This run uses the ASAP7 PDK with modified .lib files. The gates' delay, capacitance and power values were changed, so the results differ from those of the original ASAP7. The other PDK files (.lef, .gds, wire RC) are unchanged.

`config.mk`:
```
export PLATFORM = asap7
export DESIGN_NAME = sram_arb_flat
export DESIGN_NICKNAME = d
export VERILOG_FILES = /design/src/rtl/sram_arb_if.sv /design/src/rtl/sram_arb.sv /design/src/flat_wrapper.sv
export SDC_FILE = /design/constraint.sdc
export NUM_CORES = 1
export LEC_CHECK = 0
export ABC_AREA = 1
export BUFFER_PORTS_ARGS = -buffer_cell BUFx4_ASAP7_75t_R
export CAP_MARGIN = 20
export CORE_ASPECT_RATIO = 1.5
export CORE_MARGIN = 1
export CORE_UTILIZATION = 50
export CORNER = TC
export DETAILED_ROUTE_END_ITERATION = 6
export HOLD_SLACK_MARGIN = 2.0
export PLACE_DENSITY = 0.76
export SETUP_SLACK_MARGIN = 50.0
export SLEW_MARGIN = 25
export SYNTH_ARGS = -nofsm -noshare
export SYNTH_HDL_FRONTEND = slang
export SYNTH_SLANG_ARGS = --single-unit
export TC_NLDM_LIB_FILES = /design/modified/asap7sc7p5t_AO_RVT_TT_nldm_211120.lib /design/modified/asap7sc7p5t_INVBUF_RVT_TT_nldm_220122.lib /design/modified/asap7sc7p5t_OA_RVT_TT_nldm_211120.lib /design/modified/asap7sc7p5t_SIMPLE_RVT_TT_nldm_211120.lib /design/modified/asap7sc7p5t_SEQ_RVT_TT_nldm_220123.lib
```
`constraint.sdc`:
```
# times in ps, capacitances in fF
create_clock -name clk -period 660 [get_ports clk]
set_input_delay 66 -clock clk [delete_from_list [all_inputs] [get_ports clk]]
set_output_delay 66 -clock clk [all_outputs]
set_load 5 [all_outputs]
```
`src/rtl/sram_arb_if.sv`:
```
// Bundled signals of the two-port SRAM arbiter: CPU port, debug/loader port
// and the asynchronous SRAM bus.
interface sram_arb_if #(
  parameter int AW = 8,
  parameter int DW = 8
);
  logic          cpu_req;
  logic          cpu_we;
  logic [AW-1:0] cpu_addr;
  logic [DW-1:0] cpu_wdata;
  logic          cpu_gnt;
  logic          cpu_done;
  logic [DW-1:0] cpu_rdata;

  logic          dbg_req;
  logic          dbg_we;
  logic [AW-1:0] dbg_addr;
  logic [DW-1:0] dbg_wdata;
  logic          dbg_gnt;
  logic          dbg_done;
  logic [DW-1:0] dbg_rdata;

  logic          cen;
  logic          oen;
  logic          wen;
  logic          den;
  logic [AW-1:0] addr;
  logic [DW-1:0] dout;
  logic [DW-1:0] din;

  // Arbiter side
  modport slave (
    input  cpu_req, cpu_we, cpu_addr, cpu_wdata,
    output cpu_gnt, cpu_done, cpu_rdata,
    input  dbg_req, dbg_we, dbg_addr, dbg_wdata,
    output dbg_gnt, dbg_done, dbg_rdata,
    output cen, oen, wen, den, addr, dout,
    input  din
  );

  // Requester / SRAM model side
  modport master (
    output cpu_req, cpu_we, cpu_addr, cpu_wdata,
    input  cpu_gnt, cpu_done, cpu_rdata,
    output dbg_req, dbg_we, dbg_addr, dbg_wdata,
    input  dbg_gnt, dbg_done, dbg_rdata,
    input  cen, oen, wen, den, addr, dout,
    output din
  );
endinterface

```
`src/rtl/sram_arb.sv`:
```
// Round-robin arbiter between a CPU port and a debug/loader port sharing one
// asynchronous SRAM; every access is a fixed IDLE/SETUP/STROBE/HOLD sequence.
module sram_arb #(
  parameter int AW = 8,
  parameter int DW = 8
) (
  input  logic        clk,
  input  logic        rst,
  sram_arb_if.slave   bus
);

  typedef enum logic [1:0] {IDLE, SETUP, STROBE, HOLD} state_t;

  state_t        state, state_nxt;
  logic          we_l, we_nxt;
  logic          own_dbg, own_nxt;
  logic          last_dbg, last_nxt;
  logic          win_dbg;

  logic          cen_q, oen_q, wen_q, den_q;
  logic          cen_nxt, oen_nxt, wen_nxt, den_nxt;
  logic          cpu_gnt_q, dbg_gnt_q, cpu_done_q, dbg_done_q;
  logic          cpu_gnt_nxt, dbg_gnt_nxt, cpu_done_nxt, dbg_done_nxt;
  logic [AW-1:0] addr_q, addr_nxt;
  logic [DW-1:0] dout_q, dout_nxt;
  logic [DW-1:0] cpu_rdata_q, cpu_rdata_nxt;
  logic [DW-1:0] dbg_rdata_q, dbg_rdata_nxt;

  // Debug wins when it is the only requester, or on a tie when CPU went last.
  assign win_dbg = bus.dbg_req & (~bus.cpu_req | ~last_dbg);

  // Outputs are computed for the state being entered, then registered, so
  // each SRAM strobe level lines up with the cycle of the state it belongs to.
  always_comb begin
    state_nxt     = state;
    we_nxt        = we_l;
    own_nxt       = own_dbg;
    last_nxt      = last_dbg;
    cen_nxt       = 1'b1;
    oen_nxt       = 1'b1;
    wen_nxt       = 1'b1;
    den_nxt       = 1'b0;
    cpu_gnt_nxt   = 1'b0;
    dbg_gnt_nxt   = 1'b0;
    cpu_done_nxt  = 1'b0;
    dbg_done_nxt  = 1'b0;
    addr_nxt      = addr_q;
    dout_nxt      = dout_q;
    cpu_rdata_nxt = cpu_rdata_q;
    dbg_rdata_nxt = dbg_rdata_q;

    unique case (state)
      IDLE: begin
        if (bus.cpu_req || bus.dbg_req) begin
          state_nxt   = SETUP;
          own_nxt     = win_dbg;
          last_nxt    = win_dbg;
          we_nxt      = win_dbg ? bus.dbg_we   : bus.cpu_we;
          addr_nxt    = win_dbg ? bus.dbg_addr : bus.cpu_addr;
          if (we_nxt)
            dout_nxt  = win_dbg ? bus.dbg_wdata : bus.cpu_wdata;
          cen_nxt     = 1'b0;
          oen_nxt     = we_nxt;
          den_nxt     = we_nxt;
          cpu_gnt_nxt = ~win_dbg;
          dbg_gnt_nxt = win_dbg;
        end
      end
      SETUP: begin
        state_nxt = STROBE;
        cen_nxt   = 1'b0;
        oen_nxt   = we_l;
        den_nxt   = we_l;
        wen_nxt   = ~we_l;
      end
      STROBE: begin
        state_nxt    = HOLD;
        den_nxt      = we_l;
        cpu_done_nxt = ~own_dbg;
        dbg_done_nxt = own_dbg;
        if (!we_l) begin
          if (own_dbg) dbg_rdata_nxt = bus.din;
          else         cpu_rdata_nxt = bus.din;
        end
      end
      HOLD: begin
        state_nxt = IDLE;
      end
      default: begin
        state_nxt = IDLE;
      end
    endcase
  end

  always_ff @(posedge clk) begin
    if (rst) begin
      state     <= IDLE;
      we_l      <= 1'b0;
      own_dbg   <= 1'b0;
      last_dbg  <= 1'b1;
      cen_q     <= 1'b1;
      oen_q     <= 1'b1;
      wen_q     <= 1'b1;
      den_q     <= 1'b0;
      cpu_gnt_q <= 1'b0;
      dbg_gnt_q <= 1'b0;
      cpu_done_q <= 1'b0;
      dbg_done_q <= 1'b0;
      addr_q    <= '0;
      dout_q    <= '0;
      cpu_rdata_q <= '0;
      dbg_rdata_q <= '0;
    end else begin
      state     <= state_nxt;
      we_l      <= we_nxt;
      own_dbg   <= own_nxt;
      last_dbg  <= last_nxt;
      cen_q     <= cen_nxt;
      oen_q     <= oen_nxt;
      wen_q     <= wen_nxt;
      den_q     <= den_nxt;
      cpu_gnt_q <= cpu_gnt_nxt;
      dbg_gnt_q <= dbg_gnt_nxt;
      cpu_done_q <= cpu_done_nxt;
      dbg_done_q <= dbg_done_nxt;
      addr_q    <= addr_nxt;
      dout_q    <= dout_nxt;
      cpu_rdata_q <= cpu_rdata_nxt;
      dbg_rdata_q <= dbg_rdata_nxt;
    end
  end

  assign bus.cen       = cen_q;
  assign bus.oen       = oen_q;
  assign bus.wen       = wen_q;
  assign bus.den       = den_q;
  assign bus.addr      = addr_q;
  assign bus.dout      = dout_q;
  assign bus.cpu_gnt   = cpu_gnt_q;
  assign bus.dbg_gnt   = dbg_gnt_q;
  assign bus.cpu_done  = cpu_done_q;
  assign bus.dbg_done  = dbg_done_q;
  assign bus.cpu_rdata = cpu_rdata_q;
  assign bus.dbg_rdata = dbg_rdata_q;

endmodule

```
`src/flat_wrapper.sv`:
```
// flat-port wrapper written by rule: the top's interface ports become plain ports
module sram_arb_flat 
#(
  parameter int AW = 8,
  parameter int DW = 8
)
  (clk, rst, bus_cpu_req, bus_cpu_we, bus_cpu_addr, bus_cpu_wdata, bus_cpu_gnt, bus_cpu_done, bus_cpu_rdata, bus_dbg_req, bus_dbg_we, bus_dbg_addr, bus_dbg_wdata, bus_dbg_gnt, bus_dbg_done, bus_dbg_rdata, bus_cen, bus_oen, bus_wen, bus_den, bus_addr, bus_dout, bus_din);
  sram_arb_if #(.AW(AW), .DW(DW)) bus_i ();
  input  logic clk;
  input  logic rst;
  input wire logic [$bits(bus_i.cpu_req)-1:0] bus_cpu_req;
  input wire logic [$bits(bus_i.cpu_we)-1:0] bus_cpu_we;
  input wire logic [$bits(bus_i.cpu_addr)-1:0] bus_cpu_addr;
  input wire logic [$bits(bus_i.cpu_wdata)-1:0] bus_cpu_wdata;
  output wire logic [$bits(bus_i.cpu_gnt)-1:0] bus_cpu_gnt;
  output wire logic [$bits(bus_i.cpu_done)-1:0] bus_cpu_done;
  output wire logic [$bits(bus_i.cpu_rdata)-1:0] bus_cpu_rdata;
  input wire logic [$bits(bus_i.dbg_req)-1:0] bus_dbg_req;
  input wire logic [$bits(bus_i.dbg_we)-1:0] bus_dbg_we;
  input wire logic [$bits(bus_i.dbg_addr)-1:0] bus_dbg_addr;
  input wire logic [$bits(bus_i.dbg_wdata)-1:0] bus_dbg_wdata;
  output wire logic [$bits(bus_i.dbg_gnt)-1:0] bus_dbg_gnt;
  output wire logic [$bits(bus_i.dbg_done)-1:0] bus_dbg_done;
  output wire logic [$bits(bus_i.dbg_rdata)-1:0] bus_dbg_rdata;
  output wire logic [$bits(bus_i.cen)-1:0] bus_cen;
  output wire logic [$bits(bus_i.oen)-1:0] bus_oen;
  output wire logic [$bits(bus_i.wen)-1:0] bus_wen;
  output wire logic [$bits(bus_i.den)-1:0] bus_den;
  output wire logic [$bits(bus_i.addr)-1:0] bus_addr;
  output wire logic [$bits(bus_i.dout)-1:0] bus_dout;
  input wire logic [$bits(bus_i.din)-1:0] bus_din;
  assign bus_i.cpu_req = bus_cpu_req;
  assign bus_i.cpu_we = bus_cpu_we;
  assign bus_i.cpu_addr = bus_cpu_addr;
  assign bus_i.cpu_wdata = bus_cpu_wdata;
  assign bus_cpu_gnt = bus_i.cpu_gnt;
  assign bus_cpu_done = bus_i.cpu_done;
  assign bus_cpu_rdata = bus_i.cpu_rdata;
  assign bus_i.dbg_req = bus_dbg_req;
  assign bus_i.dbg_we = bus_dbg_we;
  assign bus_i.dbg_addr = bus_dbg_addr;
  assign bus_i.dbg_wdata = bus_dbg_wdata;
  assign bus_dbg_gnt = bus_i.dbg_gnt;
  assign bus_dbg_done = bus_i.dbg_done;
  assign bus_dbg_rdata = bus_i.dbg_rdata;
  assign bus_cen = bus_i.cen;
  assign bus_oen = bus_i.oen;
  assign bus_wen = bus_i.wen;
  assign bus_den = bus_i.den;
  assign bus_addr = bus_i.addr;
  assign bus_dout = bus_i.dout;
  assign bus_i.din = bus_din;
  sram_arb #(.AW(AW), .DW(DW)) u_core (.clk(clk), .rst(rst), .bus(bus_i));
endmodule
```
`asap7_excerpts/config.mk`:
```
# From asap7/config.mk (excerpt)
# A value set with ?= is a default, which the design's own settings replace.
export DONT_USE_CELLS          = *x1p*_ASAP7* *xp*_ASAP7*
export DONT_USE_CELLS          += SDF* ICG*
export IO_PLACER_H             ?= M4
export IO_PLACER_V             ?= M5
export MIN_ROUTING_LAYER       ?= M2
export MIN_CLK_ROUTING_LAYER   ?= M4
export MAX_ROUTING_LAYER       ?= M7
```
`asap7_excerpts/tech.lef`:
```
# From asap7/lef/asap7_tech_1x_201209.lef (excerpt)
LAYER M1
  TYPE ROUTING ;
  DIRECTION VERTICAL ;
  PITCH 0.036 ;
  WIDTH 0.018 ;
END M1
LAYER M2
  TYPE ROUTING ;
  DIRECTION HORIZONTAL ;
  WIDTH 0.018 ;
  PITCH 0.045 0.036 ;
END M2
LAYER M3
  TYPE ROUTING ;
  DIRECTION VERTICAL ;
  PITCH 0.036 ;
  WIDTH 0.018 ;
END M3
LAYER M4
  TYPE ROUTING ;
  DIRECTION HORIZONTAL ;
  PITCH 0.048 ;
  WIDTH 0.024 ;
END M4
LAYER M5
  TYPE ROUTING ;
  DIRECTION VERTICAL ;
  PITCH 0.048 ;
  WIDTH 0.024 ;
END M5
LAYER M6
  TYPE ROUTING ;
  DIRECTION HORIZONTAL ;
  PITCH 0.064 ;
  WIDTH 0.032 ;
END M6
LAYER M7
  TYPE ROUTING ;
  DIRECTION VERTICAL ;
  PITCH 0.064 ;
  WIDTH 0.032 ;
  TYPE ROUTING ;
  DIRECTION VERTICAL ;
END M7
# From asap7/lef/asap7sc7p5t_28_R_1x_220121a.lef (excerpt)
SITE asap7sc7p5t
  CLASS CORE ;
  SIZE 0.054 BY 0.270 ;
END asap7sc7p5t
```
`asap7_excerpts/setRC.tcl`:
```
# From asap7/setRC.tcl (excerpt)
# Resistance in kohm and capacitance in fF, per um of wire. Final timing uses extracted values instead.
set_layer_rc -layer M2 -resistance 4.62311E-02 -capacitance 1.84542E-01
set_layer_rc -layer M3 -resistance 3.63251E-02 -capacitance 1.53955E-01
set_layer_rc -layer M4 -resistance 2.03083E-02 -capacitance 1.89434E-01
set_layer_rc -layer M5 -resistance 1.93005E-02 -capacitance 1.71593E-01
set_layer_rc -layer M6 -resistance 1.18619E-02 -capacitance 1.76146E-01
set_layer_rc -layer M7 -resistance 1.25311E-02 -capacitance 1.47030E-01
set_wire_rc -signal -resistance 3.23151E-02 -capacitance 1.73323E-01
set_wire_rc -clock -resistance 5.13971E-02 -capacitance 1.44549E-01
```
`asap7_excerpts/modified/cells.lib`:
```
/* Modified .lib (not the original ASAP7 values) */
/* An excerpt, not the whole library; the values are the modified ones that the flow read. It holds,
   for a selection of cell families, the type with the most instances after synthesis (run 1). It
   also covers part of the worst setup path after layout (run 1). Delay tables are given for some
   arcs of that path, cut to the rows and columns near its slews and loads. Further tables are
   examples, with their first few index points only. All files have the units and conditions of the
   first. Everything else is left out. */
/* /design/modified/asap7sc7p5t_AO_RVT_TT_nldm_211120.lib (modified) */
library (asap7sc7p5t_AO_RVT_TT_nldm_211120) {
  delay_model : table_lookup;
  capacitive_load_unit (1,ff);
  leakage_power_unit : "1pW";
  time_unit : "1ps";
  voltage_unit : "1V";
  nom_voltage : 0.7;
  lu_table_template (delay_template_7x7_x1) {
    variable_1 : input_net_transition;
    variable_2 : total_output_net_capacitance;
  }
  cell (AOI21x1_ASAP7_75t_R) {
    area : 0.11664;
    leakage_power () {
      value : 132.037;
    }
    pin (Y) {
      direction : output;
      function : "(!A1 * !B) + (!A2 * !B)";
      timing () {
        related_pin : "A1";
        timing_sense : negative_unate;
        timing_type : combinational;
        cell_rise (delay_template_7x7_x1) {
          index_1 ("5, 10");
          index_2 ("0.36, 0.72, 1.44");
          values ( \
            "11.2669, 13.3739, 17.4226", \
            "12.9866, 15.0737, 19.1466" \
          );
        }
      }
    }
    pin (A1) {
      direction : input;
      capacitance : 1.5464;
      rise_capacitance : 1.52737;
      fall_capacitance : 1.5464;
    }
    pin (A2) {
      direction : input;
      capacitance : 1.33897;
      rise_capacitance : 1.33897;
      fall_capacitance : 1.33783;
    }
    pin (B) {
      direction : input;
      capacitance : 1.57677;
      rise_capacitance : 1.57677;
      fall_capacitance : 1.57404;
    }
  }
}
/* /design/modified/asap7sc7p5t_INVBUF_RVT_TT_nldm_220122.lib (modified) */
library (asap7sc7p5t_INVBUF_RVT_TT_nldm_211120) {
  lu_table_template (delay_template_7x7_x1) {
    variable_1 : input_net_transition;
    variable_2 : total_output_net_capacitance;
  }
  power_lut_template (power_template_7x7_x1) {
    variable_1 : input_transition_time;
    variable_2 : total_output_net_capacitance;
  }
  cell (BUFx2_ASAP7_75t_R) {
    area : 0.0729;
    leakage_power () {
      value : 140.519;
    }
    pin (Y) {
      direction : output;
      function : "A";
      timing () {
        related_pin : "A";
        timing_sense : positive_unate;
        timing_type : combinational;
        cell_rise (delay_template_7x7_x1) {
          index_1 ("5, 10, 20");
          index_2 ("1.44, 2.88, 5.76");
          values ( \
            "23.9947, 28.6926, 37.1581", \
            "26.5135, 31.1126, 39.7333", \
            "31.0908, 35.721, 44.1491" \
          );
        }
      }
    }
    pin (A) {
      direction : input;
      capacitance : 0.518251;
      rise_capacitance : 0.518251;
      fall_capacitance : 0.518203;
    }
  }
  cell (INVx1_ASAP7_75t_R) {
    area : 0.04374;
    leakage_power () {
      value : 49.1124;
    }
    pin (Y) {
      direction : output;
      function : "!A";
      internal_power () {
        related_pin : "A";
        rise_power (power_template_7x7_x1) {
          index_1 ("5, 10");
          index_2 ("0.72, 1.44, 2.88");
          values ( \
            "0.10334, 0.106043, 0.10787", \
            "0.0988014, 0.101352, 0.102133" \
          );
        }
      }
    }
    pin (A) {
      direction : input;
      capacitance : 0.750113;
      rise_capacitance : 0.750113;
      fall_capacitance : 0.749773;
    }
  }
  cell (INVx2_ASAP7_75t_R) {
    area : 0.05832;
    pin (Y) {
      direction : output;
      function : "!A";
      timing () {
        related_pin : "A";
        timing_sense : negative_unate;
        timing_type : combinational;
        cell_fall (delay_template_7x7_x1) {
          index_1 ("160, 320");
          index_2 ("5.76, 11.52, 23.04");
          values ( \
            "58.6009, 84.7627, 123.808", \
            "77.7412, 114.136, 167.571" \
          );
        }
      }
    }
    pin (A) {
      direction : input;
      capacitance : 1.4433;
      rise_capacitance : 1.4433;
      fall_capacitance : 1.44185;
    }
  }
  cell (INVx4_ASAP7_75t_R) {
    area : 0.08748;
    pin (Y) {
      direction : output;
      function : "!A";
      timing () {
        related_pin : "A";
        timing_sense : negative_unate;
        timing_type : combinational;
        cell_rise (delay_template_7x7_x1) {
          index_1 ("80, 160");
          index_2 ("2.88, 5.76");
          values ( \
            "27.1794, 36.879", \
            "36.6476, 50.213" \
          );
        }
      }
    }
    pin (A) {
      direction : input;
      capacitance : 2.8271;
      rise_capacitance : 2.82668;
      fall_capacitance : 2.8271;
    }
  }
}
/* /design/modified/asap7sc7p5t_OA_RVT_TT_nldm_211120.lib (modified) */
library (asap7sc7p5t_OA_RVT_TT_nldm_211120) {
  lu_table_template (delay_template_7x7_x1) {
    variable_1 : input_net_transition;
    variable_2 : total_output_net_capacitance;
  }
  cell (OAI21x1_ASAP7_75t_R) {
    area : 0.11664;
    leakage_power () {
      value : 135.882;
    }
    pin (Y) {
      direction : output;
      function : "(!A1 * !A2) + (!B)";
      timing () {
        related_pin : "A1";
        timing_sense : negative_unate;
        timing_type : combinational;
        cell_rise (delay_template_7x7_x1) {
          index_1 ("5, 10");
          index_2 ("0.72, 1.44");
          values ( \
            "15.8073, 20.1675", \
            "18.1284, 22.5323" \
          );
        }
      }
    }
    pin (A1) {
      direction : input;
      capacitance : 1.14577;
      rise_capacitance : 1.14577;
      fall_capacitance : 1.12996;
    }
    pin (A2) {
      direction : input;
      capacitance : 0.981072;
      rise_capacitance : 0.981072;
      fall_capacitance : 0.980995;
    }
    pin (B) {
      direction : input;
      capacitance : 1.28821;
      rise_capacitance : 1.28601;
      fall_capacitance : 1.28821;
    }
  }
}
/* /design/modified/asap7sc7p5t_SIMPLE_RVT_TT_nldm_211120.lib (modified) */
library (asap7sc7p5t_SIMPLE_RVT_TT_nldm_211120) {
  lu_table_template (delay_template_7x7_x1) {
    variable_1 : input_net_transition;
    variable_2 : total_output_net_capacitance;
  }
  power_lut_template (power_template_7x7_x1) {
    variable_1 : input_transition_time;
    variable_2 : total_output_net_capacitance;
  }
  cell (AND2x2_ASAP7_75t_R) {
    area : 0.08748;
    leakage_power () {
      value : 119.829;
    }
    pin (Y) {
      direction : output;
      function : "(A * B)";
    }
    pin (A) {
      direction : input;
      capacitance : 0.488159;
      rise_capacitance : 0.488159;
      fall_capacitance : 0.474804;
    }
    pin (B) {
      direction : input;
      capacitance : 0.531585;
      rise_capacitance : 0.531285;
      fall_capacitance : 0.531585;
    }
  }
  cell (AND3x1_ASAP7_75t_R) {
    area : 0.08748;
    pin (Y) {
      direction : output;
      function : "(A * B * C)";
      timing () {
        related_pin : "A";
        timing_sense : positive_unate;
        timing_type : combinational;
        cell_rise (delay_template_7x7_x1) {
          index_1 ("10, 20, 40");
          index_2 ("0.72, 1.44");
          values ( \
            "24.8229, 28.9207", \
            "27.8897, 31.8696", \
            "33.1037, 37.2032" \
          );
        }
      }
    }
    pin (A) {
      direction : input;
      capacitance : 0.595653;
      rise_capacitance : 0.594993;
      fall_capacitance : 0.595653;
    }
    pin (B) {
      direction : input;
      capacitance : 0.558545;
      rise_capacitance : 0.558545;
      fall_capacitance : 0.546512;
    }
    pin (C) {
      direction : input;
      capacitance : 0.557813;
      rise_capacitance : 0.557813;
      fall_capacitance : 0.54467;
    }
  }
  cell (NAND2x1_ASAP7_75t_R) {
    area : 0.08748;
    leakage_power () {
      value : 62.0401;
    }
    pin (Y) {
      direction : output;
      function : "(!A) + (!B)";
      timing () {
        related_pin : "B";
        timing_sense : negative_unate;
        timing_type : combinational;
        cell_rise (delay_template_7x7_x1) {
          index_1 ("80, 160");
          index_2 ("0.72, 1.44");
          values ( \
            "32.3646, 41.1333", \
            "44.8849, 56.6705" \
          );
        }
      }
      internal_power () {
        related_pin : "B";
        rise_power (power_template_7x7_x1) {
          index_1 ("5, 10");
          index_2 ("0.72, 1.44");
          values ( \
            "0.24043, 0.249994", \
            "0.230971, 0.238464" \
          );
        }
      }
    }
    pin (A) {
      direction : input;
      capacitance : 1.15851;
      rise_capacitance : 1.15851;
      fall_capacitance : 1.11615;
    }
    pin (B) {
      direction : input;
      capacitance : 1.15869;
      rise_capacitance : 1.15695;
      fall_capacitance : 1.15869;
    }
  }
  cell (NOR2x2_ASAP7_75t_R) {
    area : 0.1458;
    leakage_power () {
      value : 175.615;
    }
    pin (Y) {
      direction : output;
      function : "(!A * !B)";
      timing () {
        related_pin : "A";
        timing_sense : negative_unate;
        timing_type : combinational;
        cell_rise (delay_template_7x7_x1) {
          index_1 ("5, 10");
          index_2 ("1.44, 2.88");
          values ( \
            "17.0588, 22.2907", \
            "19.7867, 25.0526" \
          );
        }
      }
    }
    pin (A) {
      direction : input;
      capacitance : 2.4328;
      rise_capacitance : 2.34693;
      fall_capacitance : 2.4328;
    }
    pin (B) {
      direction : input;
      capacitance : 2.58405;
      rise_capacitance : 2.58405;
      fall_capacitance : 2.57484;
    }
  }
  cell (OR3x2_ASAP7_75t_R) {
    area : 0.10206;
    leakage_power () {
      value : 127.32;
    }
    pin (Y) {
      direction : output;
      function : "(A) + (B) + (C)";
    }
    pin (A) {
      direction : input;
      capacitance : 0.692008;
      rise_capacitance : 0.692008;
      fall_capacitance : 0.691139;
    }
    pin (B) {
      direction : input;
      capacitance : 0.644801;
      rise_capacitance : 0.631497;
      fall_capacitance : 0.644801;
    }
    pin (C) {
      direction : input;
      capacitance : 0.67915;
      rise_capacitance : 0.665607;
      fall_capacitance : 0.67915;
    }
  }
  cell (OR4x1_ASAP7_75t_R) {
    area : 0.10206;
    pin (Y) {
      direction : output;
      function : "(A) + (B) + (C) + (D)";
      timing () {
        related_pin : "A";
        timing_sense : positive_unate;
        timing_type : combinational;
        cell_rise (delay_template_7x7_x1) {
          index_1 ("20, 40");
          index_2 ("5.76, 11.52, 23.04");
          values ( \
            "59.2105, 94.2485, 164.15", \
            "65.452, 100.52, 170.587" \
          );
        }
      }
    }
    pin (A) {
      direction : input;
      capacitance : 0.697525;
      rise_capacitance : 0.697525;
      fall_capacitance : 0.693223;
    }
    pin (B) {
      direction : input;
      capacitance : 0.64567;
      rise_capacitance : 0.633057;
      fall_capacitance : 0.64567;
    }
    pin (C) {
      direction : input;
      capacitance : 0.640899;
      rise_capacitance : 0.628324;
      fall_capacitance : 0.640899;
    }
    pin (D) {
      direction : input;
      capacitance : 0.663661;
      rise_capacitance : 0.649107;
      fall_capacitance : 0.663661;
    }
  }
  cell (XOR2x2_ASAP7_75t_R) {
    area : 0.16038;
    leakage_power () {
      value : 236.902;
    }
    pin (Y) {
      direction : output;
      function : "(A * !B) + (!A * B)";
      timing () {
        related_pin : "A";
        timing_sense : positive_unate;
        timing_type : combinational;
        when : "!B";
        cell_rise (delay_template_7x7_x1) {
          index_1 ("5, 10, 20");
          index_2 ("1.44, 2.88, 5.76");
          values ( \
            "29.5646, 34.5786, 43.1718", \
            "31.1128, 36.1234, 44.7165", \
            "33.9835, 38.9708, 47.5339" \
          );
        }
      }
    }
    pin (A) {
      direction : input;
      capacitance : 1.13263;
      rise_capacitance : 1.03215;
      fall_capacitance : 1.13263;
    }
    pin (B) {
      direction : input;
      capacitance : 1.1956;
      rise_capacitance : 1.1956;
      fall_capacitance : 1.18613;
    }
  }
}
/* /design/modified/asap7sc7p5t_SEQ_RVT_TT_nldm_220123.lib (modified) */
library (asap7sc7p5t_SEQ_RVT_TT_nldm_220123) {
  lu_table_template (delay_template_7x7) {
    variable_1 : input_net_transition;
    variable_2 : total_output_net_capacitance;
  }
  power_lut_template (passive_power_template_7x1) {
    variable_1 : input_transition_time;
  }
  cell (DFFHQNx1_ASAP7_75t_R) {
    area : 0.2916;
    leakage_power () {
      value : 128.653;
    }
    pin (QN) {
      direction : output;
      function : "IQN";
      timing () {
        related_pin : "CLK";
        timing_sense : non_unate;
        timing_type : rising_edge;
        cell_fall (delay_template_7x7) {
          index_1 ("40, 80, 160");
          index_2 ("2.88, 5.76, 11.52, 23.04");
          values ( \
            "79.3236, 93.496, 117.036, 160.53", \
            "88.1484, 102.329, 125.859, 169.354", \
            "100.039, 114.221, 137.769, 181.279" \
          );
        }
      }
    }
    pin (CLK) {
      direction : input;
      capacitance : 0.640894;
      rise_capacitance : 0.64053;
      fall_capacitance : 0.640894;
      internal_power () {
        when : "(!D * !QN)";
        fall_power (passive_power_template_7x1) {
          index_1 ("5, 10");
          values ( \
            "0.694343, 0.69019" \
          );
        }
      }
    }
    pin (D) {
      direction : input;
      capacitance : 0.75441;
      rise_capacitance : 0.75441;
      fall_capacitance : 0.750203;
    }
    ff (IQN,IQNN) {
      clocked_on : "CLK";
      next_state : "!D";
    }
  }
}
```
The following results are with the modified .lib, not the original.
# Use of the excerpt's cells after synthesis (run 1)
# synth_cell_usage
lib_cell,n,total_area_um2
NAND2x1,85,7.436
INVx1,58,2.537
DFFHQNx1,45,13.122
AND2x2,24,2.100
AND3x1,23,2.012
AOI21x1,16,1.866
BUFx2,4,0.292
OAI21x1,3,0.350
INVx2,3,0.175
NOR2x2,2,0.292
XOR2x2,1,0.160
OR3x2,1,0.102
OR4x1,1,0.102
INVx4,1,0.087
types not in the excerpt (12),28,2.901
all cells,295,33.534

# Worst setup path after layout (run 1), arc by arc
# Loads are pin plus wire capacitance. Wire resistance can move a delay away from a plain table lookup.
# layout_path_start
path_type,register -> register
launch_clk_at_ps,85.2
# layout_arcs
lib_cell,pins,edge_in_out,input_wire_delay_ps,input_transition_ps,fanout,load_fF,cell_delay_ps,t_out_ps
DFFHQNx1,CLK -> QN,rise -> fall,0.0,68.5,7,8.17,109.1,194.2
INVx4,A -> Y,fall -> rise,1.0,82.1,3,2.24,25.2,220.5
OR4x1,A -> Y,rise -> rise,0.1,29.1,9,12.04,99.1,319.7
INVx2,A -> Y,rise -> fall,0.9,175.7,8,10.53,82.3,403.0
NAND2x1,B -> Y,fall -> rise,1.1,108.3,1,0.66,35.9,440.0
AND3x1,A -> Y,rise -> rise,0.0,38.2,1,0.90,33.7,473.7
# layout_capture
arrival_ps,473.8
required_ps,728.8
slack_ps,255.0

The following results are with the modified .lib, not the original.
==> results.toml, run 1 <==
[synthesis]
yosys.area_share.simple = 0.380
syn_area_per_cell_um2 = 0.114
yosysSeqAreaShare = 0.391
synth_seq_cells = 45
synth.cell_area_um2 = 33.5
synth_warnings = 1
syn-num-nets = 341
synth_adder_area_share = 0
synth_xor_area_frac = 0.00478
netlist_instances = 295
synth_cell_types = 26
synth-compound-area-share = 0.0983
synth_comb_area_leader = "simple AND/OR/NAND/NOR gates"

[pwr]
power_frac_clock = 0.198
p_sw_frac = 0.332
vdd_drop_max_mv = 1.27
leakage_nw = 33.8
p_switching_w = 0.0000783
p_per_area_nw_per_um2 = 5350
internal-power_w = 0.000157
p_comb_frac = 0.310
seq_power_share = 0.492

[sta]
worst_pin_slew_ps = 176
relSlewSlack = 0.451
hold_viol = 0
whs_ps = 35.9
slew_viol_final = 0
finalClockSkew_ps = 9.45
finalSetupViolCount = 0
period_share = 0.614
setup_tns_ps = 0
period_needed_ps = 405
fmaxAchievable_mhz = 2470
rsz0062_at_grt = "no"

[cts]
cts.clk_slew.worst_paths_ps = 69
holdBufCountCts = 0
cts_resized = 0
cts_setup_buffers = 0
cts_tree = "done"
clockRootBuffer = "BUFx2"
clock-sinks = 45
cts_max_level = 2
cts_buffer_depth = 2
cts_buffers = 5
clock_latency_ps = 87

[setup_path]
worstPathArrival_ps = 474
cp-start-kind = "flip-flop"
required_ps = 729
end_kind = "flip-flop"
crit_type = "reg -> reg"
critPathMaxFanout = 9

[global_routing]
grt_pass1_wl_mm = 1.04
grt_max_degree = 29
overflow = 0
grtUsageTotal = 0.0770
grt_pass1_vias = 2364

[die]
initial_utilization = 0.519
core_area_um2 = 64.6
pin_count = 86
num_rows = 36
die_w_um = 8.69
fp.dieArea_um2 = 104
die_y_um = 12.0

[cells_and_area]
area_growth_pct = 31.3
final_nets = 423
antennaDiodeCount = 0
final_cell_mix = "NAND2x1 (85), BUFx4 (85), INVx1 (58)"
drive_gt1_frac = 0.352

[drt]
antenna_left = 0
top_layer_used = "M5"
wl_m2_um = 209
drcViolationCount = 0
wl_m4_um = 55
firstDrtPassIters = 3
wl_per_cell_um = 1.36
totalWireLength_um = 613
num_vias = 2333
drt_iter0_drc = 15
routed_via_density = 5.18
wl_m3_um = 308

[placement]
gp_congestion = 0.564
placement.io_buffers = 85
hpwlAfterDp_um = 489

[status]
status = "complete, no violations"

[run]
maxCapViolCount = 0

[hold_path]
hold_class = "in -> reg"
cell families (layout without fill, tap and decap cells):
family / Yosys count / after routing
buffers and inverters: 76 / 159
XOR/XNOR: 1 / 1
AO/OA/AOI/OAI: 31 / 31
AND/OR/NAND/NOR: 142 / 142
flip-flops: 45 / 45
layout make-up:
type | count | area (um^2)
Fill cell | 380 | 20.5
Multi-Input combinational cell | 174 | 16.2
Sequential cell | 45 | 13.1
Timing Repair Buffer | 87 | 8.85
Inverter | 64 | 2.99
Tap cell | 72 | 2.10
Clock buffer | 7 | 0.685
Clock inverter | 1 | 0.0875
metal layers:
layer	GRT usage	vias up
M3	0.161	123
M2	0.137	1133
M1	-	1034
M6	0	0
M5	0.0396	0
M7	0	-
M4	0.0402	43
Yosys cell counts (all sizes together):
cell type	count	share of area
AND2	25	0.067
AND3	23	0.060
AND4	2	0.0065
AO21	10	0.026
AOI21	16	0.056
BUF	12	0.037
DFFHQN	45	0.39
INV	64	0.089
NAND2	85	0.22
NAND3	1	0.0048
NOR2	4	0.014
OA21	2	0.0061
OAI21	3	0.010
OR3	1	0.0030
OR4	1	0.0030
XOR2	1	0.0048
flip-flops by register name, summed over array words and instances (netlist names), 2 cells and up:
signal	cells
u_core.bus.addr	8
u_core.bus.dbg_rdata	8
u_core.state	2
u_core.bus.dout	8
u_core.bus.cpu_rdata	8
through the flow:
step,setup slack [ps],power [W],cell area (um^2),std cells,utilization
after detailed placement,260,0.000194,43.3,442,0.670
after global placement,267,0.000193,43.3,442,0.670
after CTS,253,0.000237,44.0,450,0.682
final,255,0.000235,44.0,450,0.682
after floorplan,316,0.000176,33.5,295,-
after global routing,243,0.000243,44.0,450,0.682
critical path, cell delays in order, from the launching register on:
cell and delay, ps:
DFFHQNx1 109, INVx4 25, OR4x1 99, INVx2 82, NAND2x1 36, AND3x1 34
final timing paths:
| path | startpoint | end | slack, ps | cells after the start |
|---|---|---|---|---|
| worst max-delay path | u_core.state[0] | u_core.bus.dbg_rdata[1] | 255 | 5 |
| worst min-delay path | rst | u_core.bus.addr[3] | 36 | 2 |
| worst max register to register | u_core.state[0] | u_core.bus.dbg_rdata[1] | 255 | 5 |
| worst min register to register | u_core.own_dbg | u_core.bus.cpu_done | 68 | 1 |
power groups by stage:
stage | sequential, W | combinational, W | clock (W)
after floorplan | 0.000119 | 0.0000574 | 0
after global placement | 0.000120 | 0.0000732 | 0
after detailed placement | 0.000120 | 0.0000736 | 0
after CTS | 0.000116 | 0.0000738 | 0.0000474
after global routing | 0.000116 | 0.0000765 | 0.0000501
final | 0.000116 | 0.0000730 | 0.0000467
Power figures use the tool's default switching activity.
==> inputs of run 2 (changes only) <==
--- a/config.mk
+++ b/config.mk
@@ -5,16 +5,16 @@
 export SDC_FILE = /design/constraint.sdc
 export NUM_CORES = 1
 export LEC_CHECK = 0
-export ABC_AREA = 1
+export ABC_AREA = 0
 export BUFFER_PORTS_ARGS = -buffer_cell BUFx4_ASAP7_75t_R
 export CAP_MARGIN = 20
 export CORE_ASPECT_RATIO = 1.5
 export CORE_MARGIN = 1
-export CORE_UTILIZATION = 50
+export CORE_UTILIZATION = 46
 export CORNER = TC
 export DETAILED_ROUTE_END_ITERATION = 6
 export HOLD_SLACK_MARGIN = 2.0
-export PLACE_DENSITY = 0.76
+export PLACE_DENSITY = 0.75
 export SETUP_SLACK_MARGIN = 50.0
 export SLEW_MARGIN = 25
 export SYNTH_ARGS = -nofsm -noshare
==> constraint.sdc (replaced) <==
# times in ps, capacitances in fF
create_clock -name clk -period 340 [get_ports clk]
set_input_delay 34 -clock clk [delete_from_list [all_inputs] [get_ports clk]]
set_output_delay 34 -clock clk [all_outputs]
set_load 5 [all_outputs]
The following results are with the modified .lib, not the original.
==> run 2 against run 1 <==
  * Clock skew down 0.84 ps
  * First-iteration DRC count rose by 100%
  * Flip-flop and latch count is the same
  * Highest routed layer unchanged
  * Combinational power increased by 70%
  * Synthesized cell count decreased by 16%
  * Cell count decreased by 5.3%
  * Critical path type unchanged
==> results.toml, run 2 <==
[sta]
slew_viol_final = 0
period_share = 0.956
fmaxAchievable_mhz = 3080
setup_tns_ps = 0
rsz0062_at_grt = "yes"
finalClockSkew_ps = 8.62
worst_slack_ps = 14.8
hold_viol = 0
relSlewSlack = 0.595
finalSetupViolCount = 0
worst_pin_slew_ps = 130
period_needed_ps = 325

[die]
fp.dieArea_um2 = 104
pin_count = 86
core_area_um2 = 64.0
die_y_um = 12.0
initial_utilization = 0.478
num_rows = 36
die_w_um = 8.66

[cts]
cts_max_level = 2
cts_buffer_depth = 2
cts_buffers = 5
clock_latency_ps = 86
clock-sinks = 45
clockRootBuffer = "BUFx2"
cts_tree = "done"
cts.clk_slew.worst_paths_ps = 68

[synthesis]
yosysSeqAreaShare = 0.429
synth_warnings = 1
yosysTopAreaCell = "DFFHQNx1"
synth.cell_area_um2 = 30.6
synth_most_common_cell = "INVx1"
yosysTopAreaCellShare = 0.429
ys_top_cells_by_count = "INVx1 (50), DFFHQNx1 (45), OA211x2 (34)"
synth_ff_type = "DFFHQNx1"
syn-num-nets = 293
async_flop_share = 0
synth_area_leaders = "DFFHQNx1 (43%), OA211x2 (13%), NAND2x1 (8.3%), AND2x2 (8.0%), INVx1 (7.1%)"
synth_cell_types = 23
netlist_instances = 247
synth_seq_cells = 45
syn_area_per_cell_um2 = 0.124

[pwr]
p_per_area_nw_per_um2 = 9670
vdd_drop_max_mv = 2.22
leakage_nw = 37.4
power_w = 0.000416

[setup_path]
timing.rr.end = "u_core.bus.dout[1]"
worstPathArrival_ps = 393
required_ps = 408
end_kind = "flip-flop"
critPathMaxFanout = 5
cp-start-kind = "flip-flop"
crit_type = "reg -> reg"
crit_start = "u_core.state[1]"
worstRegToRegCells = 7
worstSetupEndpoint = "u_core.bus.dout[1]"
reg2reg_slack_ps = 15
worstReg2RegStart = "u_core.state[1]"

[cells_and_area]
final_cell_mix = "BUFx4 (85), INVx1 (49), DFFHQNx1 (45)"
final_nets = 401
mostFrequentLayoutCell = "BUFx4"
seq_area_um2 = 13.1
antennaDiodeCount = 0
area_growth_pct = 40.6
drive_gt1_frac = 0.568
multi_input_area_um2 = 13.2
fin_area_um2 = 43.0
fillers = 373
post_layout_nonfiller_instances = 426

[placement]
hpwlAfterDp_um = 479
placed_cell_area_um2 = 40.5
place_inst = 397
place_ws_ps = 5.06
placement.io_buffers = 85
gp_congestion = 0.503

[run]
maxCapViolCount = 0

[drt]
drt_iter0_drc = 30
wl_m4_um = 57
wl_per_cell_um = 1.52
wl_m3_um = 331
wl_m2_um = 214
routed_via_density = 5.49
drcViolationCount = 0
num_vias = 2338
antenna_left = 0
firstDrtPassIters = 4
totalWireLength_um = 649

[global_routing]
grt_max_degree = 17
overflow = 0
grt_pass1_wl_mm = 1.06
grt_pass1_vias = 2338
grtUsageTotal = 0.0799

[status]
status = "complete, no violations"

[hold_path]
hp-start = "bus_dbg_req"
hold_class = "in -> reg"
run 2: final cells by class:
class,count,share of cell area
tap,72,0.0488
clock inverter,1,0.00169
multi-input combinational,133,0.306
clock buffer,5,0.00847
timing repair buffer,117,0.274
inverter,53,0.0562
sequential,45,0.305
run 2: metal layers:
layer,GRT usage,up-vias,part of all wire
M1,-,994,-
M2,0.135,1183,0.33
M3,0.172,117,0.51
M4,0.0387,44,0.088
M5,0.0435,0,0.071
M6,0,0,0
M7,0,-,0
run 2: worst min path at each step:
stage | to | slack [ps] | cells past startpoint
global route | u_core.bus.cen | 8 | 3
floorplan | u_core.bus.cpu_rdata[0] | 69 | 1
detailed placement | u_core.bus.den | 80 | 2
CTS | u_core.we_l | 3 | 3
finish | u_core.bus.cen | 12 | 3
global placement | u_core.bus.den | 79 | 2
run 2: power breakdown:
part,internal (W),leakage [nW],switching (W),total [W]
Sequential,0.000211,5.62,0.00000816,0.000219
Combinational,0.0000625,31.3,0.0000620,0.000124
Clock,0.0000133,0.425,0.0000596,0.0000729
run 2: timing repair:
action                                 CTS  global route
endpoints found under the hold margin   22             1
gates resized for setup                  6             3
setup endpoints to repair               37            38
setup buffers                            5             2
cloned                                   5             0
hold buffers                            10             1
pin swaps                               19            17
run 2: stage by stage:
stage / util / hold WS, ps
after floorplan: - / 68.8
after global placement: 0.633 / 79.3
after detailed placement: 0.633 / 80.2
after CTS: 0.665 / 2.71
after global routing: 0.672 / 7.60
final: 0.672 / 12.5
run 2: cells by family (layout without fill, tap and decap cells):
logic type      Yosys count  after routing  synth area share
buf+inv                  70            176             0.150
simple gates             77             77             0.223
flops                    45             45             0.429
compound gates           55             56             0.199
run 2: critical path: stages, from the launching register on:
cell	delay [ps]
DFFHQNx1	80
BUFx3	38
NAND2x2	15
BUFx3	28
AO21x2	44
BUFx6f	38
NAND2x1	20
OA211x2	44
==> inputs of run 3 (changes only) <==
--- a/config.mk
+++ b/config.mk
@@ -5,12 +5,12 @@
 export SDC_FILE = /design/constraint.sdc
 export NUM_CORES = 1
 export LEC_CHECK = 0
-export ABC_AREA = 0
+export ABC_AREA = 1
 export BUFFER_PORTS_ARGS = -buffer_cell BUFx4_ASAP7_75t_R
 export CAP_MARGIN = 20
 export CORE_ASPECT_RATIO = 1.5
 export CORE_MARGIN = 1
-export CORE_UTILIZATION = 46
+export CORE_UTILIZATION = 47
 export CORNER = TC
 export DETAILED_ROUTE_END_ITERATION = 6
 export HOLD_SLACK_MARGIN = 2.0
The following results are with the modified .lib, not the original.
==> run 3 against run 2 <==
  * Sequential share of layout area down 3.3 points
  * Sequential power is 2% higher
  * First-iteration DRC count grew 60%
  * Setup slack better by 3.1 ps
  * Fmax is 0.96% higher
  * Combinational power grew 35%
  * Routed wire length decreased by 1.1%
  * Clock power increased by 24%
  * Largest power group unchanged
  * Die area grew 5.8%
  * Core utilization increased by 1.3 points
==> results.toml, run 3 (same netlist as run 1, synthesis figures left out) <==
[status]
status = "complete, no violations"

[cells_and_area]
antennaDiodeCount = 0
final_cell_mix = "BUFx4 (81), NAND2x1 (76), INVx1 (56)"
drive_gt1_frac = 0.430
post_layout_nonfiller_instances = 483
area_growth_pct = 43.8
final_nets = 452
final_util = 0.685
mostFrequentLayoutCell = "BUFx4"

[sta]
finalClockSkew_ps = 9.74
period_needed_ps = 322
fmaxAchievable_mhz = 3110
worst_pin_slew_ps = 126
hold_viol = 0
relSlewSlack = 0.606
rsz0062_at_grt = "yes"
period_share = 0.947
finalSetupViolCount = 0
slew_viol_final = 0

[global_routing]
use_m3 = 0.169
grt_pass1_vias = 2615
grt_pass1_wl_mm = 1.08
use_m2 = 0.127
use_m4 = 0.0388
grtUsageTotal = 0.0773
overflow = 0
busiest_layer = "M3"
grt_max_degree = 20

[drt]
drcViolationCount = 0
totalWireLength_um = 642
firstDrtPassIters = 2
wl_per_cell_um = 1.33
routed_via_density = 5.07
num_vias = 2447
drt_iter0_drc = 48
antenna_left = 0

[placement]
placement.io_buffers = 85
hpwlAfterDp_um = 503
place_inst = 457
gp_congestion = 0.560

[die]
initial_utilization = 0.477
die_w_um = 8.90
num_rows = 38
die_y_um = 12.3
core_area_um2 = 70.4
pin_count = 86
fp.dieArea_um2 = 110

[pwr]
leakage_nw = 40.1
p_per_area_nw_per_um2 = 9990
vdd_drop_max_mv = 2.69

[setup_path]
end_kind = "flip-flop"
worstPathArrival_ps = 393
worstRegToRegCells = 7
crit_type = "reg -> reg"
reg2reg_slack_ps = 18
critPathMaxFanout = 7
timing.rr.end = "u_core.bus.dout[5]"
required_ps = 411
worstReg2RegStart = "u_core.state[0]"
cp-start-kind = "flip-flop"

[cts]
cts_tree = "done"
cts_max_level = 2
clockRootBuffer = "BUFx2"
clock_latency_ps = 88
cts.clk_slew.worst_paths_ps = 67
cts_buffers = 5
clock-sinks = 45
cts_buffer_depth = 2

[run]
maxCapViolCount = 0

[hold_path]
min_to = "u_core.bus.dbg_rdata[3]"
hold_path_depth = 4
hp-start = "bus_din[3]"
hold_class = "in -> reg"
[run 3: changes by cell type in the layout (fill, tap and decap cells not counted), moves of 7 or more]
cell	delta
AND3x1	+22
AOI21x1	+14
NAND2x1	+49
BUFx2	-9
INVx1	+7
OR3x1	-15
OA211x2	-34
[run 3: cell type report]
| type | count | area, um^2 |
|---|---|---|
| clock buffers | 7 | 0.685 |
| clock inverters | 1 | 0.0875 |
| fillers | 418 | 22.1 |
| inverters | 64 | 3.13 |
| multi-input cells | 174 | 16.9 |
| flip-flops and latches | 45 | 13.1 |
| well taps | 76 | 2.22 |
| repair buffers | 116 | 12.1 |
[run 3: worst max-delay path by stage]
stage / start / endpoint / slack (ps) / cells past startpoint
2_1_floorplan: u_core.state[0] / u_core.bus.cpu_rdata[0] / -4 / 7
3_3_place_gp: u_core.state[0] / u_core.bus.den / 3 / 5
3_5_place_dp: u_core.state[0] / u_core.bus.den / -0.4 / 5
4_1_cts: u_core.state[0] / u_core.bus.dout[5] / 21 / 7
5_1_grt: u_core.state[0] / u_core.bus.dout[5] / 7 / 7
6_report: u_core.state[0] / u_core.bus.dout[5] / 18 / 7
[run 3: layer usage]
layer	wire length, um	up-vias
M1	-	1092
M2	201	1191
M3	331	117
M4	62	47
M5	47	0
M6	0	0
M7	0	-
[run 3: report_power, final]
| group | leakage (nW) | switching, W | internal (W) | total (W) |
|---|---|---|---|---|
| Combinational | 33.6 | 0.0000898 | 0.0000769 | 0.000167 |
| Clock | 0.924 | 0.0000618 | 0.0000287 | 0.0000904 |
| Sequential | 5.64 | 0.00000976 | 0.000215 | 0.000224 |
[run 3: per-stage QoR]
stage,hold slack [ps],setup TNS (ps),worst slack (ps),total power [W],area [um^2]
after detailed placement,76.7,-0.377,-0.377,0.000384,44.9
final,7.42,0,17.9,0.000482,48.2
after CTS,3.42,0,21.5,0.000481,47.7
after global routing,2.83,0,6.83,0.000496,48.2
after floorplan,67.8,-32.0,-4.00,0.000348,34.2
after global placement,76.3,0,2.55,0.000383,44.9
[run 3: worst max-delay path, cell delays in order, from the launching register on]
cell and delay, ps:
DFFHQNx2 95, AND2x4 30, INVx4 11, NOR2x2 37, OAI21x1 40, BUFx6f 46, NAND2x1 18, AND3x1 30
[run 3: repair_timing]
| item | 4_1_cts | 5_1_grt |
|---|---|---|
| setup buffers | 11 | 2 |
| setup endpoints to repair | 36 | 41 |
| pin swaps | 12 | 8 |
| gates resized for setup | 18 | 10 |
| hold buffers | 3 | 1 |
| endpoints found under the hold margin | 3 | 1 |
| gates cloned | 1 | 0 |
